## src/rtl/pipe_hazard_ctrl.sv

```systemverilog
`default_nettype none
// ============================================================================
// Module   : pipe_hazard_ctrl
// Brief    : Five-stage pipeline hazard controller. Computes data and mul/div
//            stalls and D/E forwarding selects, and times the mul/div unit.
//            Optional stall statistics counter: HAZARD_STALL_STAT_EN.
// Revision : 1.0 - initial release
// ============================================================================
module pipe_hazard_ctrl #(
    parameter int MULT_CYC = 5,
    parameter int DIV_CYC  = 10
) (
    input  logic        clk,
    input  logic        reset,
    input  logic [4:0]  D_rs,
    input  logic [4:0]  D_rt,
    input  logic [1:0]  D_tuse_rs,
    input  logic [1:0]  D_tuse_rt,
    input  logic        D_md_use,
    input  logic [4:0]  E_rs,
    input  logic [4:0]  E_rt,
    input  logic [4:0]  E_dst,
    input  logic [1:0]  E_tnew,
    input  logic [4:0]  M_dst,
    input  logic [1:0]  M_tnew,
    input  logic [4:0]  W_dst,
    input  logic        E_md_start,
    input  logic        E_md_div,
    output logic        stall_F,
    output logic        stall_D,
    output logic        flush_E,
    output logic [1:0]  fwd_D_rs,
    output logic [1:0]  fwd_D_rt,
    output logic [1:0]  fwd_E_rs,
    output logic [1:0]  fwd_E_rt,
    output logic        md_busy,
    output logic        md_done,
    output logic [31:0] stall_cnt
);

    localparam logic [3:0] c_MULT_LOAD = 4'(MULT_CYC);
    localparam logic [3:0] c_DIV_LOAD  = 4'(DIV_CYC);

    logic [3:0] r_cnt;
    logic       w_stall_rs;
    logic       w_stall_rt;
    logic       w_stall_md;
    logic       w_stall;

    function automatic logic data_stall(
        input logic [4:0] src,
        input logic [1:0] tuse,
        input logic [4:0] e_dst,
        input logic [1:0] e_tnew,
        input logic [4:0] m_dst,
        input logic [1:0] m_tnew
    );
        return (tuse != 2'd3) && (src != 5'd0) &&
               (((src == e_dst) && (e_tnew > tuse)) ||
                ((src == m_dst) && (m_tnew > tuse)));
    endfunction

    // A matching producer that is not ready yet shadows older stages.
    function automatic logic [1:0] fwd_d_sel(
        input logic [4:0] src,
        input logic [4:0] e_dst,
        input logic [1:0] e_tnew,
        input logic [4:0] m_dst,
        input logic [1:0] m_tnew,
        input logic [4:0] w_dst
    );
        logic [1:0] sel;
        sel = 2'd0;
        if (src != 5'd0) begin
            if (src == e_dst)
                sel = (e_tnew == 2'd0) ? 2'd1 : 2'd0;
            else if (src == m_dst)
                sel = (m_tnew == 2'd0) ? 2'd2 : 2'd0;
            else if (src == w_dst)
                sel = 2'd3;
        end
        return sel;
    endfunction

    function automatic logic [1:0] fwd_e_sel(
        input logic [4:0] src,
        input logic [4:0] m_dst,
        input logic [1:0] m_tnew,
        input logic [4:0] w_dst
    );
        logic [1:0] sel;
        sel = 2'd0;
        if (src != 5'd0) begin
            if (src == m_dst)
                sel = (m_tnew == 2'd0) ? 2'd2 : 2'd0;
            else if (src == w_dst)
                sel = 2'd3;
        end
        return sel;
    endfunction

    assign w_stall_rs = data_stall(D_rs, D_tuse_rs, E_dst, E_tnew, M_dst, M_tnew);
    assign w_stall_rt = data_stall(D_rt, D_tuse_rt, E_dst, E_tnew, M_dst, M_tnew);
    assign md_busy    = (r_cnt != 4'd0) | E_md_start;
    assign w_stall_md = D_md_use & md_busy;
    assign w_stall    = w_stall_rs | w_stall_rt | w_stall_md;

    assign stall_F = w_stall;
    assign stall_D = w_stall;
    assign flush_E = w_stall;

    assign fwd_D_rs = fwd_d_sel(D_rs, E_dst, E_tnew, M_dst, M_tnew, W_dst);
    assign fwd_D_rt = fwd_d_sel(D_rt, E_dst, E_tnew, M_dst, M_tnew, W_dst);
    assign fwd_E_rs = fwd_e_sel(E_rs, M_dst, M_tnew, W_dst);
    assign fwd_E_rt = fwd_e_sel(E_rt, M_dst, M_tnew, W_dst);

    // A start while busy reloads the counter and suppresses the done pulse.
    always_ff @(posedge clk or negedge reset) begin
        if (!reset) begin
            r_cnt   <= 4'd0;
            md_done <= 1'b0;
        end else begin
            md_done <= (r_cnt == 4'd1) && !E_md_start;
            if (E_md_start)
                r_cnt <= E_md_div ? c_DIV_LOAD : c_MULT_LOAD;
            else if (r_cnt != 4'd0)
                r_cnt <= r_cnt - 4'd1;
        end
    end

`ifdef HAZARD_STALL_STAT_EN
    logic [31:0] r_stall_cnt;

    always_ff @(posedge clk or negedge reset) begin
        if (!reset)
            r_stall_cnt <= 32'd0;
        else if (w_stall && (r_stall_cnt != 32'hFFFF_FFFF))
            r_stall_cnt <= r_stall_cnt + 32'd1;
    end

    assign stall_cnt = r_stall_cnt;
`else
    assign stall_cnt = 32'd0;
`endif

endmodule
`default_nettype wire

```

## config.mk

```make
export PLATFORM = ihp-sg13g2
export DESIGN_NAME = pipe_hazard_ctrl
export DESIGN_NICKNAME = d
export VERILOG_FILES = /design/src/rtl/pipe_hazard_ctrl.sv
export SDC_FILE = /design/constraint.sdc
export NUM_CORES = 1
export LEC_CHECK = 0
export BUFFER_PORTS_ARGS = -buffer_cell sg13g2_buf_2
export CAP_MARGIN = 20
export CORE_UTILIZATION = 40
export DETAILED_ROUTE_END_ITERATION = 6
export HOLD_SLACK_MARGIN = 0.12
export PLACE_DENSITY = 0.71
export SYNTH_ARGS = -nofsm -noshare
export SYNTH_HDL_FRONTEND = slang
export SYNTH_SLANG_ARGS = --single-unit
```

## constraint.sdc

```tcl
create_clock -name clk -period 1.3 [get_ports clk]
set_input_delay 0.065 -clock clk [delete_from_list [all_inputs] [get_ports clk]]
set_output_delay 0.065 -clock clk [all_outputs]
set_load 0.02 [all_outputs]
```

Word-level counts from Yosys, hierarchy flattened
Index checks and enable logic that the tools add are counted.
- output and inout bits: 45
- flip-flop bits (word level): 5
- memories: 0
- logic and storage cells: 63
- ROM bits: 0
- memory bits (writable): 0
- input port bits: 48
- latch bits: 0
- equality and inequality tests: 13
- bitwise gates (word level): 4
- add/sub/neg operators: 1
- reductions and logical operators: 20
- shifts and indexed selects: 0
- divide/modulo/power cells: 0
- order comparisons: 4
- multipliers: 0
- muxes and demuxes: 19
- operators with widths (operator ; count):
    $eq 5x5->1 ; 10
    $mux 2 ; 15
    $reduce_bool 5->1 ; 4
    $mux 4 ; 3
    $logic_and 1x1->1 ; 9
    $gt 2x2->1 ; 4
    $eq 4x1->1 const B ; 1
    $logic_not 2->1 ; 2
    $ne 2x2->1 const B ; 2
    $reduce_bool 4->1 ; 1
    $sub 4x1->4 const B ; 1
    $or 1x1->1 ; 3
    $logic_or 1x1->1 ; 2
    $reduce_bool 2->1 ; 1
    $and 1x1->1 ; 1
    $logic_not 1->1 ; 1
    $mux 1 ; 1

Logic depth before layout (Yosys ltp)
Gate-level depths: netlist of run 1.
- word-level depth: 6
- gate-level depth with buffers: 6
- depth with buffers taken out: 5

Least setup slack after synthesis of run 1
OpenSTA, ideal clock, no wires.
- kind: register to output
- from: reg r_cnt[2]
- to: out stall_D
- cell stages (with the launch flop): 6
- data required time: 1235 ps
- path slack: 249 ps
- path buffers: 1
- data arrival time: 986 ps
- cells stage by stage: dfrbpq_1 > nor3_1 > nand2_1 > a22oi_1 > nand3_1 > buf_1
- cells in the longest elaborated chain, start to end: 4
- ends and longest elaborated chain (what ; RTL line ; text):
    start: declaration ; 44 ; logic [3:0] r_cnt;
    start signal: assignment ; 125 ; r_cnt <= E_md_div ? c_DIV_LOAD : c_MULT_LOAD;
    start signal: assignment ; 127 ; r_cnt <= r_cnt - 4'd1;
    $reduce_bool 4->1 ; 104 ; assign md_busy = (r_cnt != 4'd0) | E_md_start;
    $or 1x1->1 ; 104 ;
    named net md_busy ; 36 ; output logic md_busy,
    $and 1x1->1 ; 105 ; assign w_stall_md = D_md_use & md_busy;
    $or 1x1->1 ; 106 ; assign w_stall = w_stall_rs | w_stall_rt | w_stall_md;
    end: declaration ; 30 ; output logic stall_D,
The timed path passes the listed nets, and every way through them passes these cells.

Worst setup path after layout of run 1
- from: reg r_cnt[2]
- to: out flush_E
- cells in the longest elaborated chain, start to end: 4
- ends and longest elaborated chain (what ; RTL line ; text):
    $reduce_bool 4->1 ; 104 ;
    $or 1x1->1 ; 104 ;
    $and 1x1->1 ; 105 ;
    $or 1x1->1 ; 106 ;
    end: declaration ; 31 ; output logic flush_E,
No other way between the ends.

==> flow_summary.json, run 1 <==
{
  "yosysTopAreaCellShare_pct": 17.45,
  "slew_violations": 0,
  "antenna_left": 0,
  "antenna_found_initial": 0,
  "grt_pass1_wl_um": 8611,
  "period_share_pct": 85.09,
  "drive_gt1_share_pct": 25.81,
  "instances_no_fill": 248,
  "worstSetupPathType": "register to primary output",
  "worstPathArrival_ps": 1040,
  "worstSkewPairLatency_ps": 160,
  "hold_slack_ps": 144.0,
  "netlist_top_cells_count": "34 x buf_1, 25 x xnor2_1, 25 x xor2_1",
  "finalCoreUtilization_pct": 55.82,
  "num_vias": 1203,
  "max_stage_delay_ps": 200,
  "wl_per_cell_um": 23.08,
  "cp-end-kind": "primary output",
  "power_density_nw_per_um2": 247.3,
  "crit_fanout": 4,
  "crit_chain": "nor3_1 > nand2_1 > a22oi_1 > nand3_1 > buf_2",
  "core-area_um2": 4866,
  "gr-total-overflow": 0,
  "setup_viol": 0,
  "gr-usage-all-layers_pct": 6.854,
  "synth_warnings": 1,
  "cts_sinks": 5,
  "dr.pass1.iters": 4,
  "cts_buffers": 3,
  "seq_area_frac_synth_pct": 11.78,
  "first_global_vias": 1408,
  "start_util_pct": 42.73,
  "clk_path_buf_depth": 2,
  "synth_seq_cells": 5,
  "peakVddDrop_mv": 1.503,
  "dr.first_iter.drc_count": 70,
  "crit_required_ps": 1240,
  "syn_area_um2": 2079,
  "syn_avg_cell_area_um2": 11.36,
  "synth_area_leaders": "xnor2_1 17%, xor2_1 17%, buf_1 12%",
  "ys_types": 25,
  "final_hold_viol_count": 0,
  "relSlewSlack_pct": 89.21,
  "hpwl_um": 5004,
  "synth_most_common_cell": "buf_1",
  "status": "complete, no violations",
  "synthCells": 183,
  "hold_class": "primary input to register",
  "cts_root_buf": "buf_4",
  "die_h_um": 107.1,
  "htree_levels": 1,
  "synthFlopType": "dfrbpq_1",
  "worstSetupStartpointType": "register",
  "nWellTaps": 0,
  "postCtsSetupBuffers": 0,
  "rows": 18,
  "grt_start_max_net_pins": 9,
  "fin_crit_ps": 1106,
  "routed_wirelength_um": 5724,
  "cts_tree": "built",
  "worst_path_max_delay_cell": "dfrbpq_1",
  "fin_nets": 297,
  "portBuffers": 60,
  "drv_fanout": 0,
  "die_w_um": 107.1,
  "power.leakage_nw": 143.9,
  "finalPower_mw": 0.6718,
  "fmax_ghz": 0.9040,
  "antenna_cells": 0,
  "dpl.cell_count": 240,
  "worstMarginPinSlew_ps": 270.6,
  "viasPerCell": 4.851,
  "syn_to_final_growth_pct": 30.63,
  "rsz0062_at_grt": "false",
  "cap_violations": 0,
  "setup-tns-final_ps": 0,
  "drc": 0,
  "yosys.area.top_type": "xnor2_1",
  "gp_congestion": 0.5515,
  "fp.dieArea_um2": 11470,
  "fin_skew_ps": 1.954,
  "rrSetupSlack_ps": 220,
  "ios": 93,
  "clkTransAtPathRegs_ps": 30
}
## sequential cells by signal (all words and copies together) (netlist names)
register  flops
r_cnt         4
md_done       1
## through the flow
stage	worst slack (ps)	area (um^2)
detailed placement	267.1	2602
global route	54.78	2716
CTS	181.8	2716
finish	193.8	2716
floorplan	249.0	2304
global placement	306.5	2602
## metal layers
layer   vias to the layer above  track usage, %  share of wire, %  wire length [um]
Metal3                       16           12.15                51              2940
Metal4                        0               0              0.89                51
Metal5                        -               0                 0                 0
Metal1                      675               -                 -                 -
Metal2                      512           15.63                48              2732
## where the power goes
group          internal [mW]  switching (mW)
registers              0.224         0.00920
logic                  0.136           0.174
clock network         0.0862          0.0421
total                  0.446           0.225
## final cells by class
class	instances	area, um^2
clock buffer	3	43.55
clock inverter	1	5.443
fill	304	2150
inverter	8	43.55
multi-input combinational	135	1537
sequential	5	244.9
tie	32	232.2
timing repair buffer	64	609.6
## timing repair
action,in CTS,in global routing
hold endpoints to repair,8,0
resized for setup,0,0
hold buffers,4,0
## worst max-delay path, delay by kind of cell, from the launching register on
kind / cells / cell delay, ps
AOI/OAI and AO/OA: 1 / 110
buffers and inverters: 1 / 140
DFF: 1 / 200
and+or+nand+nor: 3 / 430
## cells by family (layout without fill, tap and decap cells)
family,count (synthesis),after routing,synth area share (%)
AOI/OAI and AO/OA,16,16,7.676
xor gates and xnor gates,50,50,34.91
buffers and inverters,42,76,13.96
DFF,5,5,11.78
muxes,1,1,0.8726
other,1,32,0.3491
and+or+nand+nor,68,68,30.45
## cells in the final DEF (no fill, tap or decap), types with 5 or more instances in the layout
cell type  synthesis  final
nor2b_1            5      5
inv_1              8      9
xnor2_1           25     25
nand2_1            9      9
a21oi_1            6      6
nand3_1            9      9
tielo              1     32
nor2_1            11     11
nor3_1            10     10
nand2b_1           6      6
xor2_1            25     25
o21ai_1            6      6
buf_2              0     60
dfrbpq_1           5      5
nor4_1             6      6
## path summary, 6_finish.rpt
| check | from | end | cells after the start |
|---|---|---|---|
| worst max-delay path | r_cnt[2] | flush_E | 5 |
| worst min-delay path | E_md_start | r_cnt[3] | 3 |
| worst max register to register | r_cnt[0] | r_cnt[2] | 6 |
| worst min register to register | r_cnt[3] | r_cnt[3] | 2 |
| max in group asynchronous | reset | md_done | 2 |
| min in group asynchronous | reset | r_cnt[1] | 2 |
No activity file was read; power rests on OpenSTA's default activity.
==> inputs of run 2 (changes only) <==
- RECOVER_POWER: not set -> 50
==> flow_summary.json, run 2 (same netlist as run 1, synthesis figures left out) <==
{
  "status": "complete, no violations",
  "die_w_um": 107.1,
  "gr-total-overflow": 0,
  "routed_wirelength_um": 5721,
  "fin_crit_ps": 1104,
  "antenna_left": 0,
  "largest_register": "r_cnt",
  "multiInputGateArea_um2": 1537,
  "drive_gt1_share_pct": 23.79,
  "dr.pass1.iters": 4,
  "slew_violations": 0,
  "die_h_um": 107.1,
  "fmax_ghz": 0.9059,
  "worst_path_max_delay_cell": "dfrbpq_1",
  "worstSkewPairLatency_ps": 160,
  "cts_tree": "built",
  "cts_buffers": 3,
  "period_share_pct": 84.91,
  "antenna_cells": 0,
  "finalPower_mw": 0.6702,
  "nFillCells": 309,
  "hpwl_um": 5004,
  "drc": 0,
  "final_common_cell": "buf_2",
  "rrSetupSlack_ps": 210,
  "grt_pass1_wl_um": 8611,
  "antenna_found_initial": 0,
  "crit_required_ps": 1240,
  "gr-usage-all-layers_pct": 6.854,
  "worst_r2r_path_depth": 6,
  "rsz0062_at_grt": "false",
  "first_global_vias": 1408,
  "viasPerCell": 4.827,
  "gp_congestion": 0.5515,
  "relSlewSlack_pct": 89.24,
  "top_regs": "r_cnt (4), md_done (1)",
  "fp.dieArea_um2": 11470,
  "num_vias": 1197,
  "worstPathArrival_ps": 1040,
  "worstSetupPathType": "register to primary output",
  "setup-tns-final_ps": 0,
  "cts_sinks": 5,
  "htree_levels": 1,
  "clkTransAtPathRegs_ps": 30,
  "path_delay_family": "simple AND/OR/NAND/NOR gates",
  "cap_violations": 0,
  "wl_per_cell_um": 23.07,
  "crit_start": "r_cnt[2]",
  "drv_fanout": 0,
  "r2r-start": "r_cnt[0]",
  "largest_register_ffs": 4,
  "crit_fanout": 4,
  "start_util_pct": 42.73,
  "ios": 93,
  "cts_root_buf": "buf_4",
  "crit_cells": 5,
  "portBuffers": 60,
  "regArea_um2": 244.9,
  "fin_nets": 297,
  "cp-end-kind": "primary output",
  "crit_path_end": "flush_E",
  "setup_viol": 0,
  "peakVddDrop_mv": 1.503,
  "hold_class": "primary input to register",
  "final_hold_viol_count": 0,
  "power_density_nw_per_um2": 247.6,
  "fin_skew_ps": 1.954,
  "grt_start_max_net_pins": 9,
  "finalCoreUtilization_pct": 55.63,
  "rows": 18,
  "max_stage_delay_ps": 200,
  "power.leakage_nw": 143.6,
  "worstSetupStartpointType": "register",
  "timing.critical_path.buf_inv": 1,
  "crit_chain": "nor3_1 > nand2_1 > a22oi_1 > nand3_1 > buf_2",
  "r2r-end": "r_cnt[2]",
  "final_cell_mix": "55 x buf_2, 32 x tielo, 25 x xnor2_1, 25 x xor2_1, 11 x nor2_1",
  "dr.first_iter.drc_count": 50,
  "core-area_um2": 4866,
  "clk_path_buf_depth": 2,
  "worstMarginPinSlew_ps": 269.8,
  "syn_to_final_growth_pct": 30.19,
  "nWellTaps": 0
}
## run 2: cell count changes in the layout (fill, tap and decap cells not counted)
cell	delta
buf_1	+5
buf_2	-5
## run 2: how the worst min path moves through the flow
stage	startpoint	to	slack, ps	cells after the start
after floorplan	E_md_div	r_cnt[2]	140	1
after global placement	E_md_div	r_cnt[2]	220	2
after detailed placement	E_md_div	r_cnt[2]	220	2
after CTS	E_md_start	r_cnt[3]	140	3
after global routing	E_md_start	r_cnt[3]	160	3
final	E_md_start	r_cnt[3]	150	3
## run 2: power breakdown
part / switching (mW) / total (mW) / internal, mW
Sequential: 0.00928 / 0.233 / 0.224
Combinational: 0.174 / 0.309 / 0.135
Clock: 0.0420 / 0.128 / 0.0862
Total: 0.225 / 0.670 / 0.445
## run 2: metrics by stage
| step | cells | setup WS [ps] | cell area (um^2) | hold WS [ps] |
|---|---|---|---|---|
| final | 248 | 196.1 | 2707 | 145.3 |
| after global routing | 248 | 54.78 | 2707 | 164.0 |
| after CTS | 248 | 181.8 | 2716 | 144.9 |
| after detailed placement | 240 | 267.1 | 2602 | 221.6 |
| after global placement | 240 | 306.5 | 2602 | 215.4 |
| after floorplan | 214 | 249.0 | 2304 | 136.9 |
## run 2: final cells by class
cell class	instances	area share, %
timing repair buffer	64	22.19
clock buffer	3	1.609
multi-input combinational	135	56.77
clock inverter	1	0.2011
tie	32	8.579
sequential	5	9.048
inverter	8	1.609
## run 2: per-layer routing
metal	vias up	GRT usage [%]	wire [um]
Metal5	-	0	0
Metal4	0	0	35
Metal3	12	12.15	2935
Metal2	510	15.63	2750
Metal1	675	-	-
## run 2: tightest hold or removal path: stages
cell and delay (ps):
buf_2 90, nand2_1 70, o21ai_1 40
## run 2: repair_timing
| item | CTS | global route |
|---|---|---|
| resized for setup | 0 | 0 |
| endpoints found under the hold margin | 8 | 0 |
| hold buffers | 4 | 0 |
| setup buffers | 0 | 0 |
==> inputs of run 3 (changes only) <==
- PLACE_DENSITY: 0.71 -> 0.74
- clock period: 1.3 -> 0.9 ns (I/O delays scaled with it)
==> flow_summary.json, run 3 (same netlist as run 1, synthesis figures left out) <==
{
  "worstSetupStartpointType": "primary input",
  "top_regs": "r_cnt (4), md_done (1)",
  "rows": 18,
  "largest_register": "r_cnt",
  "antenna_found_initial": 0,
  "start_util_pct": 42.73,
  "cap_violations": 0,
  "timing.critical_path.buf_inv": 2,
  "worstPathArrival_ps": 880,
  "max_stage_delay_ps": 160,
  "fin_skew_ps": 1.856,
  "violations": "negative setup slack",
  "cts_tree": "built",
  "dr.pass1.iters": 4,
  "ios": 93,
  "final_common_cell": "buf_2",
  "peakVddDrop_mv": 2.066,
  "drv_fanout": 0,
  "clk_path_buf_depth": 2,
  "fin_nets": 325,
  "grt_pass1_wl_um": 8510,
  "nFillCells": 280,
  "hpwl_um": 5037,
  "core-area_um2": 4866,
  "path_delay_family": "simple AND/OR/NAND/NOR gates",
  "grt_busiest_layer": "Metal2",
  "crit_chain": "buf_4 > xor2_1 > nor3_2 > nand3_1 > nand2b_1 > a221oi_1 > buf_2",
  "worstSetupPathType": "primary input to primary output",
  "cts_sinks": 5,
  "drive_gt1_share_pct": 27.17,
  "finalPower_mw": 1.028,
  "die_w_um": 107.1,
  "num_vias": 1312,
  "antenna_left": 0,
  "drc": 0,
  "use_metal2_pct": 18.42,
  "status": "complete, but fails checks",
  "clkTransAtPathRegs_ps": 30,
  "gr-usage-all-layers_pct": 6.761,
  "hold_class": "primary input to register",
  "largest_register_ffs": 4,
  "rsz0062_at_grt": "true",
  "period_share_pct": 102.6,
  "cts_root_buf": "buf_4",
  "portBuffers": 60,
  "fmax_ghz": 1.083,
  "htree_levels": 1,
  "relSlewSlack_pct": 92.64,
  "crit_required_ps": 850,
  "first_global_vias": 1359,
  "wl_per_cell_um": 22.32,
  "grtUsagemetal3_pct": 9.710,
  "grt_use_metal4_pct": 0,
  "worstSkewPairLatency_ps": 160,
  "hold_slack_ps": 146.0,
  "syn_to_final_growth_pct": 48.08,
  "power.leakage_nw": 127.0,
  "cp-end-kind": "primary output",
  "power_density_nw_per_um2": 333.8,
  "finalCoreUtilization_pct": 63.27,
  "setup_ws_ps": -23.57,
  "worstMarginPinSlew_ps": 184.6,
  "die_h_um": 107.1,
  "crit_fanout": 4,
  "final_hold_viol_count": 0,
  "multiInputGateArea_um2": 1586,
  "fp.dieArea_um2": 11470,
  "routed_wirelength_um": 6159,
  "gr-total-overflow": 0,
  "antenna_cells": 0,
  "grt_start_max_net_pins": 8,
  "fin_crit_ps": 923.6,
  "viasPerCell": 4.754,
  "regArea_um2": 252.2,
  "nWellTaps": 0,
  "slew_violations": 0,
  "worst_path_max_delay_cell": "a221oi_1",
  "final_cell_mix": "52 x buf_2, 32 x tielo, 28 x buf_1",
  "cts_buffers": 3,
  "dr.first_iter.drc_count": 46,
  "setup_viol": 4,
  "gp_congestion": 0.5542
}
[run 3: changes by cell type in the layout (fill, tap and decap cells not counted), moves of 3 or more]
cell and delta:
buf_2 -3, dfrbpq_2 +4, buf_1 +23, dfrbpq_1 -4, nor3_1 -5, buf_4 +3
nor3_2 +5, buf_8 +3
[run 3: worst paths after layout]
kind	to	slack [ps]	cells past startpoint	start
worst max-delay path	fwd_D_rt[1]	-20	7	M_dst[0]
worst max register to register	r_cnt[1]	0	7	r_cnt[0]
worst min-delay path	r_cnt[3]	150	3	E_md_start
max in group asynchronous	r_cnt[1]	360	2	reset
worst min register to register	md_done	320	1	r_cnt[0]
min in group asynchronous	r_cnt[2]	520	2	reset
[run 3: where the power goes]
part           switching [mW]  internal (mW)
clock network          0.0567          0.124
registers              0.0147          0.330
logic                   0.268          0.234
total                   0.340          0.688
[run 3: layer usage]
metal	vias up	wire length [um]
Metal5	-	0
Metal4	0	86
Metal3	22	2438
Metal2	557	3635
Metal1	733	-
[run 3: layout make-up]
cell class	count	area share [%]
clock buffers	3	1.414
clock inverters	1	0.1768
inverters	8	1.414
multi-input cells	135	51.50
flip-flops and latches	5	8.191
tie cells	32	7.543
repair buffers	92	29.76
[run 3: through the flow]
step / worst slack [ps] / instance area, um^2 / setup TNS (ps) / std cells
3_3_place_gp: -53.25 / 2751 / -67.78 / 258
4_1_cts: -38.15 / 2950 / -132.3 / 275
2_1_floorplan: -6.376 / 2324 / -12.75 / 214
3_5_place_dp: -47.13 / 2751 / -103.5 / 258
5_1_grt: -98.00 / 3079 / -447.7 / 276
6_report: -23.57 / 3079 / -61.61 / 276
[run 3: worst reg2reg max path, stage delays in order, from the launching register on]
cell	delay (ps)
dfrbpq_2	210
nor2_2	60
nand2_2	40
buf_1	60
buf_1	60
buf_1	80
o21ai_1	70
a221oi_1	160
[run 3: repair_timing]
item	4_1_cts	5_1_grt
endpoints found under the setup margin	4	10
gates cloned	0	0
gates resized for setup	3	14
setup buffers	8	3
hold buffers	5	0
pin swaps	7	16
hold endpoints to repair	8	0
